**src/rtl/axi_lite_pkg.sv**
```systemverilog
// +------------------------------------------------------------------------+
// | axi_lite_pkg: AXI4-Lite response codes, master FSM states and a         |
// | DATA_WIDTH legality helper shared by the AXI4-Lite master.              |
// | Revision: 1.0                                                           |
// +------------------------------------------------------------------------+
`default_nettype none

package axi_lite_pkg;

  localparam logic [1:0] RESP_OKAY   = 2'b00;
  localparam logic [1:0] RESP_EXOKAY = 2'b01;
  localparam logic [1:0] RESP_SLVERR = 2'b10;
  localparam logic [1:0] RESP_DECERR = 2'b11;

  typedef enum logic [2:0] {
    ST_IDLE    = 3'd0,
    ST_WR_REQ  = 3'd1,
    ST_WR_RESP = 3'd2,
    ST_RD_REQ  = 3'd3,
    ST_RD_RESP = 3'd4,
    ST_RSP     = 3'd5
  } mst_state_e;

  // AXI4-Lite only permits 32- or 64-bit data buses.
  function automatic bit data_width_ok(input int unsigned width);
    return (width == 32) || (width == 64);
  endfunction

endpackage : axi_lite_pkg

`default_nettype wire

```
**src/rtl/axi4_lite_master_if.sv**
```systemverilog
// +------------------------------------------------------------------------+
// | axi4_lite_master_if: AXI4-Lite bus bundle with master/slave modports.  |
// | Revision: 1.0                                                           |
// +------------------------------------------------------------------------+
`default_nettype none

interface axi4_lite_master_if #(
  parameter int unsigned ADDR_WIDTH = 32,
  parameter int unsigned DATA_WIDTH = 32
);

  localparam int unsigned STRB_WIDTH = DATA_WIDTH / 8;

  logic [ADDR_WIDTH-1:0] axi_awaddr;
  logic                  axi_awvalid;
  logic                  axi_awready;
  logic [2:0]            axi_awprot;

  logic [DATA_WIDTH-1:0] axi_wdata;
  logic [STRB_WIDTH-1:0] axi_wstrb;
  logic                  axi_wvalid;
  logic                  axi_wready;

  logic [1:0]            axi_bresp;
  logic                  axi_bvalid;
  logic                  axi_bready;

  logic [ADDR_WIDTH-1:0] axi_araddr;
  logic                  axi_arvalid;
  logic                  axi_arready;
  logic [2:0]            axi_arprot;

  logic [DATA_WIDTH-1:0] axi_rdata;
  logic [1:0]            axi_rresp;
  logic                  axi_rvalid;
  logic                  axi_rready;

  modport master (
    output axi_awaddr, axi_awvalid, axi_awprot,
    input  axi_awready,
    output axi_wdata, axi_wstrb, axi_wvalid,
    input  axi_wready,
    input  axi_bresp, axi_bvalid,
    output axi_bready,
    output axi_araddr, axi_arvalid, axi_arprot,
    input  axi_arready,
    input  axi_rdata, axi_rresp, axi_rvalid,
    output axi_rready
  );

  modport slave (
    input  axi_awaddr, axi_awvalid, axi_awprot,
    output axi_awready,
    input  axi_wdata, axi_wstrb, axi_wvalid,
    output axi_wready,
    output axi_bresp, axi_bvalid,
    input  axi_bready,
    input  axi_araddr, axi_arvalid, axi_arprot,
    output axi_arready,
    output axi_rdata, axi_rresp, axi_rvalid,
    input  axi_rready
  );

endinterface : axi4_lite_master_if

`default_nettype wire

```
**src/rtl/axi4_lite_master.sv**
```systemverilog
// +------------------------------------------------------------------------+
// | axi4_lite_master: turns a valid/ready command stream into single       |
// | AXI4-Lite read/write transactions with a registered response + latency.|
// | Revision: 1.0                                                           |
// +------------------------------------------------------------------------+
`default_nettype none

module axi4_lite_master
  import axi_lite_pkg::*;
#(
  parameter int unsigned ADDR_WIDTH = 32,
  parameter int unsigned DATA_WIDTH = 32,
  parameter logic [2:0]  PROT       = 3'b000,
  parameter int unsigned LAT_WIDTH  = 16
) (
  input  logic                    aclk,
  input  logic                    aresetn,

  input  logic                    cmd_valid,
  output logic                    cmd_ready,
  input  logic                    cmd_write,
  input  logic [ADDR_WIDTH-1:0]   cmd_addr,
  input  logic [DATA_WIDTH-1:0]   cmd_wdata,
  input  logic [DATA_WIDTH/8-1:0] cmd_wstrb,

  output logic                    rsp_valid,
  input  logic                    rsp_ready,
  output logic                    rsp_write,
  output logic [DATA_WIDTH-1:0]   rsp_rdata,
  output logic [1:0]              rsp_resp,
  output logic [LAT_WIDTH-1:0]    rsp_latency,

  axi4_lite_master_if.master      axi
);

  localparam int unsigned STRB_WIDTH = DATA_WIDTH / 8;

  if (!data_width_ok(DATA_WIDTH)) begin : g_bad_data_width
    $error("axi4_lite_master: DATA_WIDTH must be 32 or 64");
  end

  mst_state_e             state_q;
  logic [ADDR_WIDTH-1:0]  addr_q;
  logic [DATA_WIDTH-1:0]  wdata_q;
  logic [STRB_WIDTH-1:0]  wstrb_q;
  logic                   awvalid_q;
  logic                   wvalid_q;
  logic                   bready_q;
  logic                   arvalid_q;
  logic                   rready_q;
  logic                   rsp_valid_q;
  logic                   rsp_write_q;
  logic [DATA_WIDTH-1:0]  rsp_rdata_q;
  logic [1:0]             rsp_resp_q;
  logic [LAT_WIDTH-1:0]   rsp_lat_q;
  logic [LAT_WIDTH-1:0]   lat_q;

  logic [LAT_WIDTH-1:0]   lat_d;
  logic                   aw_done_d;
  logic                   w_done_d;

  // Saturating increment: the frozen value includes the handshake cycle itself.
  assign lat_d     = (&lat_q) ? lat_q : lat_q + {{(LAT_WIDTH-1){1'b0}}, 1'b1};
  assign aw_done_d = !awvalid_q || axi.axi_awready;
  assign w_done_d  = !wvalid_q  || axi.axi_wready;

  always_ff @(posedge aclk or negedge aresetn) begin
    if (!aresetn) begin
      state_q     <= ST_IDLE;
      addr_q      <= '0;
      wdata_q     <= '0;
      wstrb_q     <= '0;
      awvalid_q   <= 1'b0;
      wvalid_q    <= 1'b0;
      bready_q    <= 1'b0;
      arvalid_q   <= 1'b0;
      rready_q    <= 1'b0;
      rsp_valid_q <= 1'b0;
      rsp_write_q <= 1'b0;
      rsp_rdata_q <= '0;
      rsp_resp_q  <= RESP_OKAY;
      rsp_lat_q   <= '0;
      lat_q       <= '0;
    end else begin
      case (state_q)
        ST_IDLE: begin
          if (cmd_valid) begin
            addr_q <= cmd_addr;
            lat_q  <= '0;
            if (cmd_write) begin
              wdata_q   <= cmd_wdata;
              wstrb_q   <= cmd_wstrb;
              awvalid_q <= 1'b1;
              wvalid_q  <= 1'b1;
              state_q   <= ST_WR_REQ;
            end else begin
              arvalid_q <= 1'b1;
              state_q   <= ST_RD_REQ;
            end
          end
        end

        // AW and W retire independently; move on once both have handshaken.
        ST_WR_REQ: begin
          lat_q <= lat_d;
          if (awvalid_q && axi.axi_awready) awvalid_q <= 1'b0;
          if (wvalid_q && axi.axi_wready)   wvalid_q  <= 1'b0;
          if (aw_done_d && w_done_d) begin
            bready_q <= 1'b1;
            state_q  <= ST_WR_RESP;
          end
        end

        ST_WR_RESP: begin
          lat_q <= lat_d;
          if (axi.axi_bvalid) begin
            bready_q    <= 1'b0;
            rsp_valid_q <= 1'b1;
            rsp_write_q <= 1'b1;
            rsp_rdata_q <= '0;
            rsp_resp_q  <= axi.axi_bresp;
            rsp_lat_q   <= lat_d;
            state_q     <= ST_RSP;
          end
        end

        ST_RD_REQ: begin
          lat_q <= lat_d;
          if (axi.axi_arready) begin
            arvalid_q <= 1'b0;
            rready_q  <= 1'b1;
            state_q   <= ST_RD_RESP;
          end
        end

        ST_RD_RESP: begin
          lat_q <= lat_d;
          if (axi.axi_rvalid) begin
            rready_q    <= 1'b0;
            rsp_valid_q <= 1'b1;
            rsp_write_q <= 1'b0;
            rsp_rdata_q <= axi.axi_rdata;
            rsp_resp_q  <= axi.axi_rresp;
            rsp_lat_q   <= lat_d;
            state_q     <= ST_RSP;
          end
        end

        ST_RSP: begin
          if (rsp_ready) begin
            rsp_valid_q <= 1'b0;
            state_q     <= ST_IDLE;
          end
        end

        default: state_q <= ST_IDLE;
      endcase
    end
  end

  assign cmd_ready       = (state_q == ST_IDLE);

  assign rsp_valid       = rsp_valid_q;
  assign rsp_write       = rsp_write_q;
  assign rsp_rdata       = rsp_rdata_q;
  assign rsp_resp        = rsp_resp_q;
  assign rsp_latency     = rsp_lat_q;

  assign axi.axi_awaddr  = addr_q;
  assign axi.axi_awvalid = awvalid_q;
  assign axi.axi_awprot  = PROT;
  assign axi.axi_wdata   = wdata_q;
  assign axi.axi_wstrb   = wstrb_q;
  assign axi.axi_wvalid  = wvalid_q;
  assign axi.axi_bready  = bready_q;
  assign axi.axi_araddr  = addr_q;
  assign axi.axi_arvalid = arvalid_q;
  assign axi.axi_arprot  = PROT;
  assign axi.axi_rready  = rready_q;

endmodule : axi4_lite_master

`default_nettype wire

```
**src/flat_wrapper.sv**
```systemverilog
// flat-port wrapper written by rule: the top's interface ports become plain ports
module axi4_lite_master_flat import axi_lite_pkg::*;
#(
  parameter int unsigned ADDR_WIDTH = 32,
  parameter int unsigned DATA_WIDTH = 32,
  parameter logic [2:0]  PROT       = 3'b000,
  parameter int unsigned LAT_WIDTH  = 16
)
  (aclk, aresetn, cmd_valid, cmd_ready, cmd_write, cmd_addr, cmd_wdata, cmd_wstrb, rsp_valid, rsp_ready, rsp_write, rsp_rdata, rsp_resp, rsp_latency, axi_axi_awaddr, axi_axi_awvalid, axi_axi_awprot, axi_axi_awready, axi_axi_wdata, axi_axi_wstrb, axi_axi_wvalid, axi_axi_wready, axi_axi_bresp, axi_axi_bvalid, axi_axi_bready, axi_axi_araddr, axi_axi_arvalid, axi_axi_arprot, axi_axi_arready, axi_axi_rdata, axi_axi_rresp, axi_axi_rvalid, axi_axi_rready);
  axi4_lite_master_if #(.ADDR_WIDTH(ADDR_WIDTH), .DATA_WIDTH(DATA_WIDTH)) axi_i ();
  input  logic aclk;
  input  logic aresetn;
  input  logic cmd_valid;
  output logic cmd_ready;
  input  logic cmd_write;
  input  logic [ADDR_WIDTH-1:0] cmd_addr;
  input  logic [DATA_WIDTH-1:0] cmd_wdata;
  input  logic [DATA_WIDTH/8-1:0] cmd_wstrb;
  output logic rsp_valid;
  input  logic rsp_ready;
  output logic rsp_write;
  output logic [DATA_WIDTH-1:0] rsp_rdata;
  output logic [1:0] rsp_resp;
  output logic [LAT_WIDTH-1:0] rsp_latency;
  output wire logic [$bits(axi_i.axi_awaddr)-1:0] axi_axi_awaddr;
  output wire logic [$bits(axi_i.axi_awvalid)-1:0] axi_axi_awvalid;
  output wire logic [$bits(axi_i.axi_awprot)-1:0] axi_axi_awprot;
  input wire logic [$bits(axi_i.axi_awready)-1:0] axi_axi_awready;
  output wire logic [$bits(axi_i.axi_wdata)-1:0] axi_axi_wdata;
  output wire logic [$bits(axi_i.axi_wstrb)-1:0] axi_axi_wstrb;
  output wire logic [$bits(axi_i.axi_wvalid)-1:0] axi_axi_wvalid;
  input wire logic [$bits(axi_i.axi_wready)-1:0] axi_axi_wready;
  input wire logic [$bits(axi_i.axi_bresp)-1:0] axi_axi_bresp;
  input wire logic [$bits(axi_i.axi_bvalid)-1:0] axi_axi_bvalid;
  output wire logic [$bits(axi_i.axi_bready)-1:0] axi_axi_bready;
  output wire logic [$bits(axi_i.axi_araddr)-1:0] axi_axi_araddr;
  output wire logic [$bits(axi_i.axi_arvalid)-1:0] axi_axi_arvalid;
  output wire logic [$bits(axi_i.axi_arprot)-1:0] axi_axi_arprot;
  input wire logic [$bits(axi_i.axi_arready)-1:0] axi_axi_arready;
  input wire logic [$bits(axi_i.axi_rdata)-1:0] axi_axi_rdata;
  input wire logic [$bits(axi_i.axi_rresp)-1:0] axi_axi_rresp;
  input wire logic [$bits(axi_i.axi_rvalid)-1:0] axi_axi_rvalid;
  output wire logic [$bits(axi_i.axi_rready)-1:0] axi_axi_rready;
  assign axi_axi_awaddr = axi_i.axi_awaddr;
  assign axi_axi_awvalid = axi_i.axi_awvalid;
  assign axi_axi_awprot = axi_i.axi_awprot;
  assign axi_i.axi_awready = axi_axi_awready;
  assign axi_axi_wdata = axi_i.axi_wdata;
  assign axi_axi_wstrb = axi_i.axi_wstrb;
  assign axi_axi_wvalid = axi_i.axi_wvalid;
  assign axi_i.axi_wready = axi_axi_wready;
  assign axi_i.axi_bresp = axi_axi_bresp;
  assign axi_i.axi_bvalid = axi_axi_bvalid;
  assign axi_axi_bready = axi_i.axi_bready;
  assign axi_axi_araddr = axi_i.axi_araddr;
  assign axi_axi_arvalid = axi_i.axi_arvalid;
  assign axi_axi_arprot = axi_i.axi_arprot;
  assign axi_i.axi_arready = axi_axi_arready;
  assign axi_i.axi_rdata = axi_axi_rdata;
  assign axi_i.axi_rresp = axi_axi_rresp;
  assign axi_i.axi_rvalid = axi_axi_rvalid;
  assign axi_axi_rready = axi_i.axi_rready;
  axi4_lite_master #(.ADDR_WIDTH(ADDR_WIDTH), .DATA_WIDTH(DATA_WIDTH), .PROT(PROT), .LAT_WIDTH(LAT_WIDTH)) u_core (.aclk(aclk), .aresetn(aresetn), .cmd_valid(cmd_valid), .cmd_ready(cmd_ready), .cmd_write(cmd_write), .cmd_addr(cmd_addr), .cmd_wdata(cmd_wdata), .cmd_wstrb(cmd_wstrb), .rsp_valid(rsp_valid), .rsp_ready(rsp_ready), .rsp_write(rsp_write), .rsp_rdata(rsp_rdata), .rsp_resp(rsp_resp), .rsp_latency(rsp_latency), .axi(axi_i));
endmodule
```
**config.mk**
```make
export PLATFORM = asap7
export DESIGN_NAME = axi4_lite_master_flat
export DESIGN_NICKNAME = d
export VERILOG_FILES = /design/src/rtl/axi_lite_pkg.sv /design/src/rtl/axi4_lite_master_if.sv /design/src/rtl/axi4_lite_master.sv /design/src/flat_wrapper.sv
export SDC_FILE = /design/constraint.sdc
export NUM_CORES = 1
export LEC_CHECK = 0
export BUFFER_PORTS_ARGS = -buffer_cell BUFx4_ASAP7_75t_R
export CORE_MARGIN = 1
export CORE_UTILIZATION = 50
export CORNER = TC
export CTS_BUF_LIST = BUFx16f_ASAP7_75t_R
export DETAILED_ROUTE_END_ITERATION = 8
export PLACE_DENSITY_LB_ADDON = 0.3
export SYNTH_ARGS = -nofsm -noshare
export SYNTH_HDL_FRONTEND = slang
export SYNTH_SLANG_ARGS = --single-unit
```
**constraint.sdc**
```tcl
# times in ps, capacitances in fF
create_clock -name aclk -period 520 [get_ports aclk]
set_input_delay 26 -clock aclk [delete_from_list [all_inputs] [get_ports aclk]]
set_output_delay 26 -clock aclk [all_outputs]
set_load 1 [all_outputs]
```
==> qor.yml, run 1 <==
critPathLaunchType: "register"
place.gp.congestion: 0.5631
port_buffers: 271
multi_input_area_um2: 34.07
place_area_um2: 132.7
numCtsBuffers: 17
finClkSkew_ps: 6.937
clockBufferDepth: 2
die_w_um: 16.23
dp_hpwl_mm: 1.715
synth_area_leaders: "DFFASRHQNx1 (54%), AO21x1 (7.0%), INVx1 (6.2%)"
wl_mm: 2.438
ir_drop_v: 0.003874
drtIter0Drc: 296
final_antenna_net_count: 0
cp_cell_sequence: "INVx1, AND4x1, NOR2x1, BUFx6f, NOR2x1, AO211x2"
worstSetupPathType: "reg2reg"
nets: 1259
slew_violations: 26
fin_setup_tns_ps: 0
antenna_cells: 0
routedWlPerCell_um: 1.932
hold_buffers: 67
cts_num_sinks: 144
drc: 0
synth_top_area_frac: 0.5390
stdcell_count: 1262
place_inst: 1163
grtUsageTotal: 0.1126
route.m3.wl_mm: 1.072
grt_pass1_wl_mm: 3.876
worst_slew_pin_slew_ps: 330.7
synth-main-ff-cell: "DFFASRHQNx1"
dr.pass1.iters: 4
vias: 8073
rsz0062_at_grt: "false"
yosysSeqAreaShare: 0.5390
regArea_um2: 54.59
ys_seq_elements: 144
grt_pass1_vias: 7405
yosysWarnings: 1
root_buffer: "BUFx16f"
slowest_stage: "DFFASRHQNx1"
row_count: 52
drive_gt1_frac: 0.3610
maxCapViolCount: 0
syn_area_um2: 101.3
setup_violations: 0
hold_violations: 6
path_clk_slew_ps: 12
synth.avg_cell_area_um2: 0.1409
hold_slack_ps: -11.98
fin_total_pwr_w: 0.001796
hold_class: "in2async"
m4_length_um: 376
postSynthCellCount: 719
relSlewSlack: -0.03337
post-cts-setup-buffers: 0
fin_area_um2: 144.8
worstPathArrival_ps: 432
post_cts_resized: 0
fmax_ghz: 2.542
num-fill-cells: 968
critPathRequiredTime_ps: 558
die_y_um: 16.23
dieArea_um2: 263.4
syn2layout_area_growth_pct: 43.02
period_needed_ps: 393.4
synthDistinctLibCells: 32
core-area_um2: 199.4
status: "complete, but fails checks"
powerDensity_mw_per_mm2: 12400
pin_count: 278
drt-m2-wl_um: 871
synthArstFlopShare: 1.000
start_util: 0.5079
synth_largest_area_cell: "DFFASRHQNx1"
viasPerCell: 6.397
slowest_delay_ps: 98
p_leak_nw: 109.7
gr-total-overflow: 0
htree_levels: 4
grt_start_max_net_pins: 102
period_share: 0.7565
violations: "negative hold slack, max-slew violations"
worstSkewPairLatency_ps: 60
cts_tree: "done"
crit_path_end_kind: "register"
crit_path_max_fanout: 52
crit_top_cell: "NOR2x1"
registers in the layout (all words and copies together), names as in the netlist, 2 cells and up:
| signal | flops |
|---|---|
| u_core.axi.axi_araddr | 32 |
| u_core.axi.axi_wdata | 32 |
| u_core.rsp_rdata | 32 |
| u_core.lat_q | 16 |
| u_core.rsp_latency | 16 |
| u_core.axi.axi_wstrb | 4 |
| u_core.state_q | 3 |
| u_core.rsp_resp | 2 |
critical path, delay by kind of cell (launching register included):
family / cells / cell delay (ps)
DFF: 1 / 98
AOI/OAI and AO/OA: 1 / 35
buffers and inverters: 2 / 94
and+or+nand+nor: 3 / 133
stage by stage:
step / utilization / setup WS [ps]
floorplan: - / 193.3
global placement: 0.6655 / 144.1
detailed placement: 0.6655 / 136.7
CTS: 0.7264 / 129.9
global route: 0.7264 / 115.7
finish: 0.7264 / 126.6
placed cells by master (no fill, tap or decap), types with 8 or more instances in the layout:
cell and instances:
BUFx2 67, AND2x2 15, DFFASRHQNx1 144, INVx1 145, AND3x1 56, TIEHIx1 144
NAND2x1 15, OR4x1 8, OR3x1 30, NOR2x1 44, AOI21x1 10, AO32x1 32
AO21x1 81, BUFx4 271, BUFx16f 17
area by class of cell:
cell class / count / share of cell area
multi-input cells: 347 / 0.2353
clock inverters: 15 / 0.01248
tie cells: 150 / 0.04530
well taps: 104 / 0.02094
flip-flops and latches: 144 / 0.3769
repair buffers: 342 / 0.2283
clock buffers: 17 / 0.03765
inverters: 143 / 0.04318
worst paths after layout:
| check | from | end | slack, ps | cells after the start |
|---|---|---|---|---|
| min in group aclk | axi_axi_wready | u_core.axi.axi_wvalid | 3 | 3 |
| hold reg to reg | u_core.rsp_latency[3] | u_core.rsp_latency[3] | 57 | 1 |
| setup / recovery | u_core.state_q[2] | u_core.rsp_latency[14] | 127 | 6 |
| hold / removal | aresetn | u_core.axi.axi_wdata[10] | -12 | 1 |
| max in group asynchronous | aresetn | u_core.rsp_latency[4] | 366 | 2 |
| setup reg to reg | u_core.state_q[2] | u_core.rsp_latency[14] | 127 | 6 |
kinds of logic after synthesis:
logic type,after synthesis,share of synthesized area
buffers and inverters,226,0.1237
DFF,144,0.5390
xor gates and xnor gates,9,0.01440
AOI/OAI and AO/OA,155,0.1595
other,2,0.0008638
and+or+nand+nor,183,0.1625
cell usage after synthesis (2+ instances only):
master       number
BUFx2            80
AO32x1           32
AOI21x1          10
OR4x1             8
DFFASRHQNx1     144
NOR2x1           44
XOR2x2            2
AND5x1            2
OA211x2           7
INVx1           143
OR2x2             4
AO221x1           3
BUFx6f            3
AOI22x1           7
NOR3x1            2
OA21x2            6
AO21x1           81
OAI21x1           4
AND2x2           15
OA22x2            2
OA33x2            2
NAND2x1          15
XNOR2x2           6
AND3x1           56
OR3x1            30
OR5x1             2
AND4x1            4
power breakdown:
group	leakage [nW]	switching (W)	total [W]	internal, W
logic	75.6	0.000366	0.000829	0.000464
registers	23.7	0.0000801	0.000567	0.000487
clock network	10.3	0.000161	0.000399	0.000238
layer usage:
layer,GRT usage,vias up
M7,0,-
M6,0,0
M5,0.03475,2
M4,0.05947,136
M3,0.2029,689
M2,0.2625,4233
M1,-,3013
No activity file was read; power rests on OpenSTA's default activity.
==> run 2: changes to the inputs <==
- clock period: 520 -> 370 ps (I/O delays scaled with it)
==> run 2 against run 1 <==
  * The flow now finishes without violations
  * Critical endpoint is now u_core.rsp_latency[15]
  * Power increased by 43%
  * Clock skew fell by 0.72 ps
  * Flip-flop and latch count unchanged
  * Clock power is 41% higher
  * Largest cell class unchanged
  * Cell area is 2.3% higher
==> qor.yml, run 2 (same netlist as run 1, synthesis figures left out) <==
final_antenna_net_count: 0  # unchanged
viasPerCell: 6.515  # was 6.397
fmax_ghz: 2.926  # was 2.542 GHz
slew_violations: 0  # was 26
hold_buffers: 90  # was 67
die_w_um: 16.23  # unchanged
clockBufferDepth: 2  # unchanged
dp_hpwl_mm: 1.775  # was 1.715 mm
critPathLaunchType: "register"  # unchanged
maxCapViolCount: 0  # unchanged
cts_num_sinks: 144  # unchanged
core-area_um2: 199.4  # unchanged
worstSetupPathType: "reg2reg"  # unchanged
r2r_end: "u_core.rsp_latency[15]"  # was u_core.rsp_latency[14]
p_leak_nw: 113.4  # was 109.7 nW
worstSkewPairLatency_ps: 59  # was 60 ps
numCtsBuffers: 17  # unchanged
root_buffer: "BUFx16f"  # unchanged
fin_total_pwr_w: 0.002561  # was 0.001796 W
grtUsageTotal: 0.1170  # was 0.1126
layout_commonest_cell: "BUFx4"  # unchanged
m4_length_um: 419  # was 376 um
rrSetupSlack_ps: 28  # was 127 ps
row_count: 52  # unchanged
crit_path_max_fanout: 9  # was 52
grt_pass1_vias: 7911  # was 7405
nets: 1300  # was 1259
place.gp.congestion: 0.5701  # was 0.5631
wl_mm: 2.565  # was 2.438 mm
status: "complete, no violations"  # was complete, but fails checks
syn2layout_area_growth_pct: 46.36  # was 43.02%
pin_count: 278  # unchanged
ff2ff_path_depth: 5  # was 6
powerDensity_mw_per_mm2: 17270  # was 12400 mW/mm2
antenna_cells: 0  # unchanged
vias: 8489  # was 8073
ir_drop_v: 0.006798  # was 0.003874 V
path_clk_slew_ps: 12  # about the same
gr-total-overflow: 0  # unchanged
start_util: 0.5079  # unchanged
worstPathArrival_ps: 379  # was 432 ps
r2r_start: "u_core.lat_q[4]"  # was u_core.state_q[2]
slowest_delay_ps: 79  # was 98 ps
finClkSkew_ps: 6.217  # was 6.937 ps
period_share: 0.9236  # was 0.7565
post-cts-setup-buffers: 0  # unchanged
topRoutingLayerUsed: "M5"
route.m3.wl_mm: 1.165  # was 1.072 mm
cp_cell_sequence: "OR5x1, OR4x1, OR3x2, OA211x2, AOI21x1"  # was INVx1, AND4x1, NOR2x1, BUFx6f, NOR2x1, AO211x2
drive_gt1_frac: 0.3837  # was 0.3610
port_buffers: 271  # unchanged
worst_slew_pin_slew_ps: 218.6  # was 330.7 ps
drc: 0  # unchanged
hold_slack_ps: 0.05556  # was -11.98 ps
slowest_stage: "OR5x1"  # was DFFASRHQNx1
rsz0062_at_grt: "false"  # unchanged
drtIter0Drc: 203  # was 296
grt_pass1_wl_mm: 4.009  # was 3.876 mm
crit_family: "simple AND/OR/NAND/NOR gates"  # unchanged
hold_violations: 0  # was 6
grt_start_max_net_pins: 85  # was 102
routedWlPerCell_um: 1.969  # was 1.932 um
crit_path_end_kind: "register"  # unchanged
dieArea_um2: 263.4  # unchanged
utilization: 0.7433  # was 0.7264
die_y_um: 16.23  # unchanged
fin_setup_tns_ps: 0  # unchanged
dr.pass1.iters: 4  # unchanged
setup_violations: 0  # unchanged
crit_buf_inv: 0  # was 2
hold_class: "in2async"  # unchanged
num-fill-cells: 933  # was 968
post_cts_resized: 0  # unchanged
period_needed_ps: 341.7  # was 393.4 ps
htree_levels: 4  # unchanged
relSlewSlack: 0.3170  # was -0.03337
layout_common_cells: "BUFx4 (271), INVx1 (144), DFFASRHQNx1 (144), TIEHIx1 (144), BUFx2 (94)"  # was BUFx4 (271), INVx1 (145), DFFASRHQNx1 (144), TIEHIx1 (144), AO21x1 (81)
cts_tree: "done"  # unchanged
drt-m2-wl_um: 854  # was 871 um
critPathRequiredTime_ps: 407  # was 558 ps
-- run 2: worst max path at each step --
stage | slack, ps | startpoint | to | cells past startpoint
detailed placement | 33 | u_core.lat_q[4] | u_core.rsp_latency[15] | 5
CTS | 30 | u_core.lat_q[4] | u_core.rsp_latency[15] | 5
finish | 28 | u_core.lat_q[4] | u_core.rsp_latency[15] | 5
floorplan | 43 | u_core.lat_q[1] | u_core.rsp_latency[15] | 7
global placement | 35 | u_core.lat_q[4] | u_core.rsp_latency[15] | 5
global route | 22 | u_core.lat_q[4] | u_core.rsp_latency[15] | 5
-- run 2: layer usage --
metal,vias up,GRT usage
M1,3095,-
M2,4496,0.2609
M3,759,0.2174
M4,139,0.06141
M5,0,0.04049
M6,0,0
M7,-,0
-- run 2: cell type report --
type | count | area (um2) | share of cell area
tie | 150 | 6.561 | 0.04427
multi-input combinational | 347 | 34.07 | 0.2299
timing repair buffer | 383 | 36.26 | 0.2446
sequential | 144 | 54.59 | 0.3683
clock inverter | 15 | 1.997 | 0.01348
inverter | 143 | 6.255 | 0.04220
tap | 104 | 3.033 | 0.02046
clock buffer | 17 | 5.453 | 0.03679
-- run 2: tightest hold or removal path, cell delays in order --
cell and delay, ps:
BUFx2 14, BUFx4 25, BUFx6f 37
-- run 2: where the power goes --
| part | leakage (nW) | internal (W) | switching [W] | total [W] |
|---|---|---|---|---|
| Sequential | 23.7 | 0.000684 | 0.0000939 | 0.000778 |
| Combinational | 79.3 | 0.000674 | 0.000546 | 0.00122 |
| Clock | 10.3 | 0.000335 | 0.000228 | 0.000563 |
| Total | 113 | 0.00169 | 0.000867 | 0.00256 |
-- run 2: stage by stage --
step	cells	worst slack, ps	instance area, um2
after CTS	1299	29.83	147.9
after global placement	1177	35.49	133.9
after floorplan	867	43.33	107.7
after global routing	1303	21.69	148.2
after detailed placement	1177	32.80	133.9
final	1303	28.28	148.2
==> run 3: changes to the inputs <==
- BUFFER_PORTS_ARGS: -buffer_cell BUFx4_ASAP7_75t_R -> unset
- DONT_BUFFER_PORTS: unset -> 1
- PLACE_DENSITY: unset -> 0.76
- PLACE_DENSITY_LB_ADDON: 0.3 -> unset
==> run 3 against run 2 <==
  * The flow now finishes with violations (negative hold slack, negative setup slack)
  * Die area unchanged
  * Critical path depth up 3
  * Fmax down 8.5%
  * Critical path type unchanged
  * Hold slack worse by 6.5 ps
==> qor.yml, run 3 (same netlist as run 1, synthesis figures left out) <==
status: "complete, but fails checks"  # was complete, no violations
violations: "negative hold slack, negative setup slack"
slew_violations: 0  # unchanged
r2r_end: "u_core.axi.axi_wdata[19]"  # was u_core.rsp_latency[15]
drt-m2-wl_um: 793  # was 854 um
switching_power_w: 0.0008924  # was 0.0008674 W
critPathRequiredTime_ps: 409  # was 407 ps
wl_mm: 2.773  # was 2.565 mm
core-area_um2: 199.4  # unchanged
routedWlPerCell_um: 2.222  # was 1.969 um
cp-endpoint: "u_core.axi.axi_wdata[19]"  # was u_core.rsp_latency[15]
num-fill-cells: 796  # was 933
period_needed_ps: 373.6  # was 341.7 ps
crit_path_end_kind: "register"  # unchanged
layout_common_cells: "BUFx2 (310), DFFASRHQNx1 (144), TIEHIx1 (144)"  # was BUFx4 (271), INVx1 (144), DFFASRHQNx1 (144), TIEHIx1 (144), BUFx2 (94)
p_leak_nw: 97.22  # was 113.4 nW
worst_slew_pin_slew_ps: 265.6  # was 218.6 ps
nets: 1245  # was 1300
period_share: 1.010  # was 0.9236
final_antenna_net_count: 0  # unchanged
slowest_delay_ps: 82  # was 79 ps
maxCapViolCount: 0  # unchanged
dp_hpwl_mm: 1.554  # was 1.775 mm
post-cts-setup-buffers: 0  # unchanged
antenna_cells: 0  # unchanged
path_clk_slew_ps: 15  # was 12 ps
numCtsBuffers: 17  # unchanged
rsz0062_at_grt: "false"  # unchanged
worstSkewPairLatency_ps: 61  # was 59 ps
grt_pass1_wl_mm: 3.701  # was 4.009 mm
dieArea_um2: 263.4  # unchanged
setup_violations: 2  # was 0
cts_tree: "done"  # unchanged
finClkSkew_ps: 6.703  # was 6.217 ps
drc: 0  # unchanged
slowest_stage: "DFFASRHQNx1"  # was OR5x1
drive_gt1_frac: 0.3549  # was 0.3837
gr-total-overflow: 0  # unchanged
grtUsageTotal: 0.1081  # was 0.1170
swShare: 0.3700  # was 0.3387
place.gp.congestion: 0.5819  # was 0.5701
rrSetupSlack_ps: -4  # was 28 ps
pin_count: 278  # unchanged
drtIter0Drc: 202  # was 203
cp_cell_sequence: "BUFx6f, AND3x1, AND2x2, BUFx24, AND3x1, BUFx2, AO21x1, BUFx2"  # was OR5x1, OR4x1, OR3x2, OA211x2, AOI21x1
ir_drop_v: 0.005744  # was 0.006798 V
route.m3.wl_mm: 1.405  # was 1.165 mm
die_y_um: 16.23  # unchanged
start_util: 0.5079  # unchanged
worst_slack_ps: -3.561  # was 28.28 ps
hold_class: "in2async"  # unchanged
dr.pass1.iters: 4  # unchanged
seq_power_share: 0.328  # was 0.304
p_clk_frac: 0.238  # was 0.220
htree_levels: 4  # unchanged
grt_start_max_net_pins: 145  # was 85
p_int_w: 0.001520  # was 0.001693 W
startpoint: "u_core.state_q[0]"  # was u_core.lat_q[4]
syn2layout_area_growth_pct: 35.90  # was 46.36%
critPathLaunchType: "register"  # unchanged
die_w_um: 16.23  # unchanged
hold_slack_ps: -6.491  # was 0.05556 ps
place_area_um2: 106.5  # was 133.9 um2
fmax_ghz: 2.677  # was 2.926 GHz
crit_path_max_fanout: 68  # was 9
clockBufferDepth: 2  # unchanged
pwr-share-comb: 0.434  # was 0.476
port_buffers: 0  # was 271
worstSetupPathType: "reg2reg"  # unchanged
cts_num_sinks: 144  # unchanged
hold_violations: 3  # was 0
root_buffer: "BUFx16f"  # unchanged
grt_pass1_vias: 7213  # was 7911
worstPathArrival_ps: 413  # was 379 ps
powerDensity_mw_per_mm2: 17520  # was 17270 mW/mm2
m4_length_um: 460  # was 419 um
topRoutingLayerUsed: "M6"  # was M5
fin_area_um2: 137.6  # was 148.2 um2
vias: 8622  # was 8489
row_count: 52  # unchanged
viasPerCell: 6.909  # was 6.515
relSlewSlack: 0.1699  # was 0.3170
ff2ff_path_depth: 8  # was 5
r2r_start: "u_core.state_q[0]"  # was u_core.lat_q[4]
layout_commonest_cell: "BUFx2"  # was BUFx4
==> run 3: changes by cell type in the layout (fill, tap and decap cells not counted), moves of 2 or more <==
cell and delta:
INVx4 +3, INVx6 -2, INVx3 -5, CKINVDCx5p33 +2, INVx2 +2, BUFx2 +216, BUFx4 -271
==> run 3: how the worst min path moves through the flow <==
stage,cells after the start,endpoint,slack (ps)
3_5_place_dp,0,u_core.axi.axi_wdata[10],-0.2
2_1_floorplan,0,u_core.axi.axi_araddr[0],-3
5_1_grt,3,u_core.axi.axi_wdata[15],-0.9
6_report,3,u_core.axi.axi_wdata[15],-6
4_1_cts,2,u_core.axi.axi_wdata[0],-25
3_3_place_gp,0,u_core.axi.axi_wdata[14],-0.4
==> run 3: timing repair <==
| item | in CTS | in global routing |
|---|---|---|
| endpoints found under the setup margin | 0 | 0 |
| endpoints found under the hold margin | 255 | 95 |
| hold buffers | 190 | 121 |
==> run 3: layer usage <==
layer | up-vias | track usage
M5 | 2 | 0.03056
M4 | 158 | 0.05170
M1 | 2987 | -
M6 | 0 | 0
M3 | 959 | 0.2125
M2 | 4516 | 0.2382
M7 | - | 0
==> run 3: critical path, delay by kind of cell, from the launching register on <==
kind,cells,cell delay [ps]
buffers and inverters,4,109
and+or+nand+nor,3,114
DFF,1,82
AOI/OAI and AO/OA,1,14
==> run 3: metrics by stage <==
stage               setup WS (ps)    util  instances  power [W]  setup TNS (ps)
floorplan                   43.33       -        867   0.001521               0
finish                     -3.561  0.6903       1248   0.002412          -5.207
detailed placement          52.13  0.5339        905   0.001569               0
CTS                         22.86  0.6460       1127   0.002325               0
global route                5.353  0.6903       1248   0.002484               0
global placement            57.05  0.5339        905   0.001558               0
==> run 3: layout make-up <==
| cell class | count | area [um2] | share of cell area |
|---|---|---|---|
| well taps | 104 | 3.033 | 0.02203 |
| inverters | 143 | 6.255 | 0.04544 |
| tie cells | 150 | 6.561 | 0.04767 |
| repair buffers | 328 | 24.73 | 0.1797 |
| multi-input cells | 347 | 34.07 | 0.2476 |
| clock inverters | 15 | 2.945 | 0.02140 |
| clock buffers | 17 | 5.453 | 0.03962 |
| flip-flops and latches | 144 | 54.59 | 0.3966 |
==> run 3: power by group through the flow <==
stage / combinational, W / clock (W) / sequential, W
floorplan: 0.000745 / 0 / 0.000776
global placement: 0.000771 / 0 / 0.000787
detailed placement: 0.000779 / 0 / 0.000790
CTS: 0.000966 / 0.000576 / 0.000783
global route: 0.00109 / 0.000593 / 0.000799
finish: 0.00105 / 0.000575 / 0.000790
